`config.mk`:
```
export PLATFORM = asap7
export DESIGN_NAME = hazard_fwd_ctl
export DESIGN_NICKNAME = d
export VERILOG_FILES = /design/src/rtl/hazard_fwd_ctl.sv
export SDC_FILE = /design/constraint.sdc
export NUM_CORES = 1
export LEC_CHECK = 0
export ABC_AREA = 0
export BUFFER_PORTS_ARGS = -buffer_cell BUFx4_ASAP7_75t_R
export CAP_MARGIN = 25
export CORE_MARGIN = 0.75
export CORE_UTILIZATION = 30
export CORNER = BC
export DETAILED_ROUTE_END_ITERATION = 16
export GPL_TIMING_DRIVEN = 0
export PLACE_DENSITY = 0.69
export SKIP_LAST_GASP = 1
export SYNTH_ARGS = -nofsm -noshare
export SYNTH_HDL_FRONTEND = slang
export SYNTH_SLANG_ARGS = --single-unit
```
`constraint.sdc`:
```
# times in ps, capacitances in fF
create_clock -name clk_87 -period 251 [get_ports clk_87]
set_input_delay 75.3 -clock clk_87 [delete_from_list [all_inputs] [get_ports clk_87]]
set_output_delay 75.3 -clock clk_87 [all_outputs]
set_load 1 [all_outputs]
```
`src/rtl/hazard_fwd_ctl.sv`:
```
// Hazard unit for the 5-stage MIPS pipeline: EX-stage forwarding selects, multi-cycle
// load-use stall and multi-cycle branch flush. Define HAZARD_STATS_EN for stall/flush counters.
module hazard_fwd_ctl #(
  parameter int unsigned RADDR_WIDTH = 5,
  parameter int unsigned DM_LAT      = 1,
  parameter int unsigned FLUSH_CYC   = 1,
  parameter int unsigned CNT_WIDTH   = 16
) (
  input  logic                   clk_87,
  input  logic                   rst_87,
  input  logic [RADDR_WIDTH-1:0] r1_id_in_87,
  input  logic [RADDR_WIDTH-1:0] r2_id_in_87,
  input  logic [RADDR_WIDTH-1:0] rs_id_ex_87,
  input  logic [RADDR_WIDTH-1:0] rt_id_ex_87,
  input  logic [RADDR_WIDTH-1:0] rd_id_ex_87,
  input  logic                   memrd_id_ex_87,
  input  logic                   regwr_id_ex_87,
  input  logic [RADDR_WIDTH-1:0] rd_ex_dm_87,
  input  logic                   regwr_ex_dm_87,
  input  logic [RADDR_WIDTH-1:0] rd_dm_wb_87,
  input  logic                   regwr_dm_wb_87,
  input  logic                   branch_taken_87,
  output logic [1:0]             fwd_a_87,
  output logic [1:0]             fwd_b_87,
  output logic                   stall_87,
  output logic                   flush_87,
  output logic [CNT_WIDTH-1:0]   stall_cnt_87,
  output logic [CNT_WIDTH-1:0]   flush_cnt_87
);

  localparam int unsigned MAX_LAT = (DM_LAT > FLUSH_CYC) ? DM_LAT : FLUSH_CYC;
  localparam int unsigned CW      = $clog2(MAX_LAT) + 1;
  // Entry cycle is already cycle 1, so the counter starts at length-2.
  localparam logic [CW-1:0] STALL_INIT = CW'((DM_LAT > 1) ? DM_LAT - 2 : 0);
  localparam logic [CW-1:0] FLUSH_INIT = CW'((FLUSH_CYC > 1) ? FLUSH_CYC - 2 : 0);

  typedef enum logic [1:0] {
    ST_IDLE  = 2'd0,
    ST_STALL = 2'd1,
    ST_FLUSH = 2'd2
  } state_e;

  state_e          state_q, state_d;
  logic [CW-1:0]   cnt_q, cnt_d;
  logic            stall_c, flush_c;
  logic            lu_hit;

  // EX/MEM wins over MEM/WB; register 0 is never forwarded.
  function automatic logic [1:0] fwd_sel(
    input logic [RADDR_WIDTH-1:0] src,
    input logic                   wr_mem,
    input logic [RADDR_WIDTH-1:0] rd_mem,
    input logic                   wr_wb,
    input logic [RADDR_WIDTH-1:0] rd_wb
  );
    if (wr_mem && (rd_mem != '0) && (rd_mem == src)) return 2'b10;
    else if (wr_wb && (rd_wb != '0) && (rd_wb == src)) return 2'b01;
    else return 2'b00;
  endfunction

  assign lu_hit = memrd_id_ex_87 & regwr_id_ex_87 & (rd_id_ex_87 != '0) &
                  ((rd_id_ex_87 == r1_id_in_87) | (rd_id_ex_87 == r2_id_in_87));

  always_ff @(posedge clk_87 or negedge rst_87) begin
    if (!rst_87) begin
      state_q <= ST_IDLE;
      cnt_q   <= '0;
    end else begin
      state_q <= state_d;
      cnt_q   <= cnt_d;
    end
  end

  // Next state plus Mealy stall/flush; a taken branch preempts any stall.
  always_comb begin
    state_d = state_q;
    cnt_d   = cnt_q;
    stall_c = 1'b0;
    flush_c = 1'b0;
    unique case (state_q)
      ST_IDLE, ST_STALL: begin
        if (branch_taken_87) begin
          flush_c = 1'b1;
          if (FLUSH_CYC > 1) begin
            state_d = ST_FLUSH;
            cnt_d   = FLUSH_INIT;
          end else begin
            state_d = ST_IDLE;
            cnt_d   = '0;
          end
        end else if (state_q == ST_STALL) begin
          stall_c = 1'b1;
          if (cnt_q == '0) state_d = ST_IDLE;
          else cnt_d = cnt_q - CW'(1);
        end else if (lu_hit) begin
          stall_c = 1'b1;
          if (DM_LAT > 1) begin
            state_d = ST_STALL;
            cnt_d   = STALL_INIT;
          end
        end
      end
      ST_FLUSH: begin
        flush_c = 1'b1;
        if (cnt_q == '0) state_d = ST_IDLE;
        else cnt_d = cnt_q - CW'(1);
      end
      default: begin
        state_d = ST_IDLE;
        cnt_d   = '0;
      end
    endcase
  end

  // Outputs are forced low while reset is held, independent of the inputs.
  assign stall_87 = rst_87 & stall_c;
  assign flush_87 = rst_87 & flush_c;
  assign fwd_a_87 = rst_87 ? fwd_sel(rs_id_ex_87, regwr_ex_dm_87, rd_ex_dm_87,
                                     regwr_dm_wb_87, rd_dm_wb_87) : 2'b00;
  assign fwd_b_87 = rst_87 ? fwd_sel(rt_id_ex_87, regwr_ex_dm_87, rd_ex_dm_87,
                                     regwr_dm_wb_87, rd_dm_wb_87) : 2'b00;

`ifdef HAZARD_STATS_EN
  logic [CNT_WIDTH-1:0] stall_cnt_q, flush_cnt_q;

  // Saturating event counters.
  always_ff @(posedge clk_87 or negedge rst_87) begin
    if (!rst_87) begin
      stall_cnt_q <= '0;
      flush_cnt_q <= '0;
    end else begin
      if (stall_87 && !(&stall_cnt_q)) stall_cnt_q <= stall_cnt_q + CNT_WIDTH'(1);
      if (flush_87 && !(&flush_cnt_q)) flush_cnt_q <= flush_cnt_q + CNT_WIDTH'(1);
    end
  end

  assign stall_cnt_87 = stall_cnt_q;
  assign flush_cnt_87 = flush_cnt_q;
`else
  assign stall_cnt_87 = '0;
  assign flush_cnt_87 = '0;
`endif

endmodule
```
==> metrics.cfg, run 1 <==
[status]
outcome = finished with violations
violations = negative setup slack

[finish]
syn2layout_area_growth_pct = 97.49
seq_cell_count = 0
final_nets = 209
stdcell_area_um2 = 18.37
instances_no_fill = 205
multi_input_area_um2 = 7.232
post_route_cells_drive_above_1_share_pct = 71.52
clock_buffers = 0
insertedDiodeCount = 0
register_area_um2 = 0
fillers = 151

[global_routing]
globalRouteOverflowTotal = 0
track_usage_pct = 5.914
grt_pass1_vias = 935
grt_pass1_wl_um = 393
grt_max_degree = 6

[power]
p_per_area_nw_per_um2 = 4863
finalPower_uw = 89.34
ir_worst_vdd_v = 0.001799
total_leakage_power_nw = 13.65

[placed_design]
postPlaceCellArea_um2 = 16.62
place_hpwl_um = 239.9
post-place-ws_ps = -18.49
dp.cells = 202
place_congestion = 0.4773
io_buffers = 47

[routing]
wire_per_inst_um = 1.249
drc_errors = 0
vias = 900
routed_wl_um = 256
ant_nets = 0
via_per_inst = 4.390
drt-initial-drc-count = 0
dr.pass1.iters = 1

[timing]
worstMarginPinSlew_ps = 14.51
max_freq_ghz = 3.905
layout_setup_ws_ps = -5.088
finalSetupViolations = 1
hold_ws_ps = 192.3
hold_violations = 0
fin_crit_ps = 256.1
maxSlewHeadroom_pct = 95.46
slew_violations = 0
post-route-period-util_pct = 102.0
rsz0062_at_grt = yes

[synthesis]
yosys_warnings = 1
ys_top_cells_by_area = XNOR2x2 (52%), BUFx2 (25%), AND5x1 (7.5%)
ys_types = 13
synthCells = 84
yosys.area_share.simple_pct = 20.06
synth_top_area_share_pct = 51.72
ys_seq_area_share_pct = 0
synthAdderAreaFrac_pct = 0
synth_area_leader_cell = XNOR2x2
syn_avg_cell_area_um2 = 0.1107
synth_compound_gate_area_share_pct = 2.194
synth-xor-area-share_pct = 51.72
syn_area_um2 = 9.302
synth_comb_area_leader = XOR/XNOR gates

[critical_path]
crit_type = input port to output pin
start_kind = input port
crit_start = rd_ex_dm_87[1]
crit_fanout = 3
worstPathRequired_ps = 176
end_kind = output pin
arrival_ps = 181

[die]
start_util_pct = 30.97
rows = 20
io-pin-count = 80
die_x_um = 7.068
dieArea_um2 = 49.96
die_h_um = 7.068
core_area_um2 = 30.03

[flow_run]
cap_viol_max_count = 0

[worst_hold_path]
hold_class = input port to output pin
min_from = rst_87

[cts]
ctsHoldBuffers = 0

==> worst max-delay path, stage by stage <==
cell and delay (ps):
BUFx12f 10, XNOR2x2 24, AND5x2 22, NAND2x1 9
AND4x2 27, BUFx6f 12
==> synthesized netlist by cell type, drive strengths merged <==
master	n
NAND2	2
XNOR2	30
AND5	6
AND3	4
AND4	2
INV	1
OA21	2
TIELO	1
OR5	2
BUF	32
OR4	1
AND2	1
==> power by group <==
part           switching (mW)  internal (mW)  leakage, nW
logic                  0.0257         0.0636         13.7
registers                   0              0            0
clock network               0              0            0
==> stage by stage <==
step                utilization (%)  setup TNS [ps]
global placement              55.34          -47.05
floorplan                         -               0
detailed placement            55.34          -47.48
finish                        61.17          -5.088
global route                  61.17          -10.21
CTS                           59.71          -5.069
==> repair_timing <==
item	4_1_cts	5_1_grt
pin swaps	21	5
endpoints found under the setup margin	5	2
gates resized for setup	38	3
setup buffers	1	2
==> worst paths after layout <==
| kind | to | slack [ps] | depth (start not counted) |
|---|---|---|---|
| max | fwd_b_87[0] | -5 | 6 |
| min | fwd_b_87[1] | 192 | 3 |
==> layout by cell type (no fill, tap or decap), drive strengths merged <==
master  count
INV         1
TIELO      32
AND3        4
BUF        82
OR5         2
OR4         1
NAND2       2
AND4        2
XNOR2      30
AND2        1
OA21        2
AND5        6
==> cell type report <==
class | instances | share of cell area [%]
multi-input cells | 50 | 39.37
repair buffers | 50 | 33.73
well taps | 40 | 6.349
inverters | 1 | 0.2381
tie cells | 32 | 7.619
plain buffers | 32 | 12.70
==> layer usage <==
metal,up-vias,routed length [um],GRT usage (%),share of wire [%]
M7,-,0,0,0
M6,0,0,0,0
M5,0,19,2.174,7.4
M4,25,51,3.782,20
M3,83,102,12.10,40
M2,408,81,10.89,32
M1,384,-,-,-
==> logic make-up (layout without fill, tap and decap cells) <==
logic type | count (synthesis) | count (layout)
XOR/XNOR | 30 | 30
buffers and inverters | 33 | 83
AND/OR/NAND/NOR | 18 | 18
other | 1 | 32
AO/OA/AOI/OAI | 2 | 2
Note: power is estimated with default switching activity, not from simulation.
==> inputs of run 2 (changes only) <==
--- a/config.mk
+++ b/config.mk
@@ -8,12 +8,14 @@
 export ABC_AREA = 0
 export BUFFER_PORTS_ARGS = -buffer_cell BUFx4_ASAP7_75t_R
 export CAP_MARGIN = 25
+export CELL_PAD_IN_SITES_DETAIL_PLACEMENT = 1
+export CELL_PAD_IN_SITES_GLOBAL_PLACEMENT = 2
 export CORE_MARGIN = 0.75
-export CORE_UTILIZATION = 30
+export CORE_UTILIZATION = 18
 export CORNER = BC
 export DETAILED_ROUTE_END_ITERATION = 16
 export GPL_TIMING_DRIVEN = 0
-export PLACE_DENSITY = 0.69
+export PLACE_DENSITY = 0.82
 export SKIP_LAST_GASP = 1
 export SYNTH_ARGS = -nofsm -noshare
 export SYNTH_HDL_FRONTEND = slang
==> run 2 against run 1 <==
The flow still finishes with violations (negative setup slack). Flip-flop and latch count did not move. Combinational power fell by 4.8%. Sequential share of layout area did not move. Largest power group unchanged.
==> metrics.cfg, run 2 (synthesis gave the netlist of run 1 again) <==
[flow_run]
cap_viol_max_count = 0

[finish]
final_cell_mix = BUFx2 (32), TIELOx1 (32), XNOR2x2 (30), BUFx4 (25), BUFx4f (18)
register_area_um2 = 0
fillers = 329
clock_buffers = 0
insertedDiodeCount = 0
syn2layout_area_growth_pct = 94.04
stdcell_area_um2 = 18.05
instances_no_fill = 216
final_nets = 208
seq_cell_count = 0
post_route_cells_drive_above_1_share_pct = 71.34

[timing]
slew_violations = 0
rsz0062_at_grt = yes
worstMarginPinSlew_ps = 16.68
finalSetupTns_ps = -8.729
finalSetupViolations = 2
max_freq_ghz = 3.892
maxSlewHeadroom_pct = 94.79
hold_violations = 0
layout_setup_ws_ps = -5.944
post-route-period-util_pct = 102.4
fin_crit_ps = 256.9

[die]
rows = 26
die_x_um = 8.688
io-pin-count = 80
dieArea_um2 = 75.48
core_area_um2 = 50.42
die_h_um = 8.688
start_util_pct = 18.45

[placed_design]
postPlaceCellArea_um2 = 16.97
dp.cells = 214
io_buffers = 47
place_hpwl_um = 260.1
place_congestion = 0.5272

[critical_path]
worstPathRequired_ps = 176
crit_fanout = 4
end_kind = output pin
crit_type = input port to output pin
start_kind = input port
arrival_ps = 182

[power]
p_int_uw = 59.58
p_comb_share_pct = 100.0
ir_worst_vdd_v = 0.0004923
p_sw_uw = 25.36
switching_share_pct = 29.86
seqPwrFrac_pct = 0
p_per_area_nw_per_um2 = 4707
finalPower_uw = 84.95
clkPwrFrac_pct = 0
total_leakage_power_nw = 12.85

[routing]
wl_m2_um = 102
drc_errors = 0
vias = 897
wl_m4_um = 40
via_per_inst = 4.153
routed_wl_um = 271
m3_length_um = 112
wire_per_inst_um = 1.255
ant_nets = 0
drt-initial-drc-count = 2
dr.pass1.iters = 2

[status]
outcome = finished with violations
violations = negative setup slack

[global_routing]
grt_pass1_wl_um = 432
grt_pass1_vias = 956
grt_max_degree = 6
globalRouteOverflowTotal = 0
track_usage_pct = 4.331

[cts]
ctsHoldBuffers = 0

[worst_hold_path]
hold_class = input port to output pin

run 2: changes by cell type in the layout (fill, tap and decap cells not counted), sizes merged:
cell / delta
BUF: -1
run 2: metal layers:
metal	vias to the layer above	GRT usage, %	share of wire, %
M7	-	0	0
M6	0	0	0
M5	0	1.023	5.5
M4	28	2.596	15
M3	87	8.410	41
M2	400	9.012	38
M1	382	-	-
run 2: worst paths after layout:
check,from,to,slack [ps],depth (start not counted)
setup / recovery,rd_ex_dm_87[2],fwd_b_87[0],-6,6
hold / removal,rst_87,fwd_a_87[1],194,3
run 2: layout make-up:
| cell class | instances | area, um^2 | area share [%] |
|---|---|---|---|
| Timing Repair Buffer | 49 | 5.526 | 30.61 |
| Tie cell | 32 | 1.400 | 7.754 |
| Tap cell | 52 | 1.516 | 8.401 |
| Multi-Input combinational cell | 50 | 7.232 | 40.06 |
| Buffer | 32 | 2.333 | 12.92 |
| Inverter | 1 | 0.04374 | 0.2423 |
run 2: what timing repair did:
| item | CTS | global route |
|---|---|---|
| setup buffers | 1 | 1 |
| gates resized for setup | 28 | 1 |
| setup endpoints to repair | 5 | 3 |
| pin swaps | 21 | 4 |
run 2: through the flow:
stage,setup slack (ps),hold WS (ps),utilization [%]
CTS,-6.596,195.8,35.60
finish,-5.944,194.1,35.80
detailed placement,-19.17,195.7,33.66
global placement,-19.01,195.7,33.66
floorplan,20.67,160.0,-
global route,-9.101,195.9,35.80
run 2: power by group through the flow:
stage | clock [mW] | combinational (mW) | sequential, mW
floorplan | 0 | 0.0479 | 0
detailed placement | 0 | 0.0800 | 0
finish | 0 | 0.0850 | 0
global route | 0 | 0.0887 | 0
CTS | 0 | 0.0842 | 0
global placement | 0 | 0.0797 | 0
run 2: worst max-delay path, cell delays in order:
cell	delay [ps]
BUFx12f	10
OR4x1	25
OA21x2	22
NAND2x1	9
AND4x2	27
BUFx6f	12
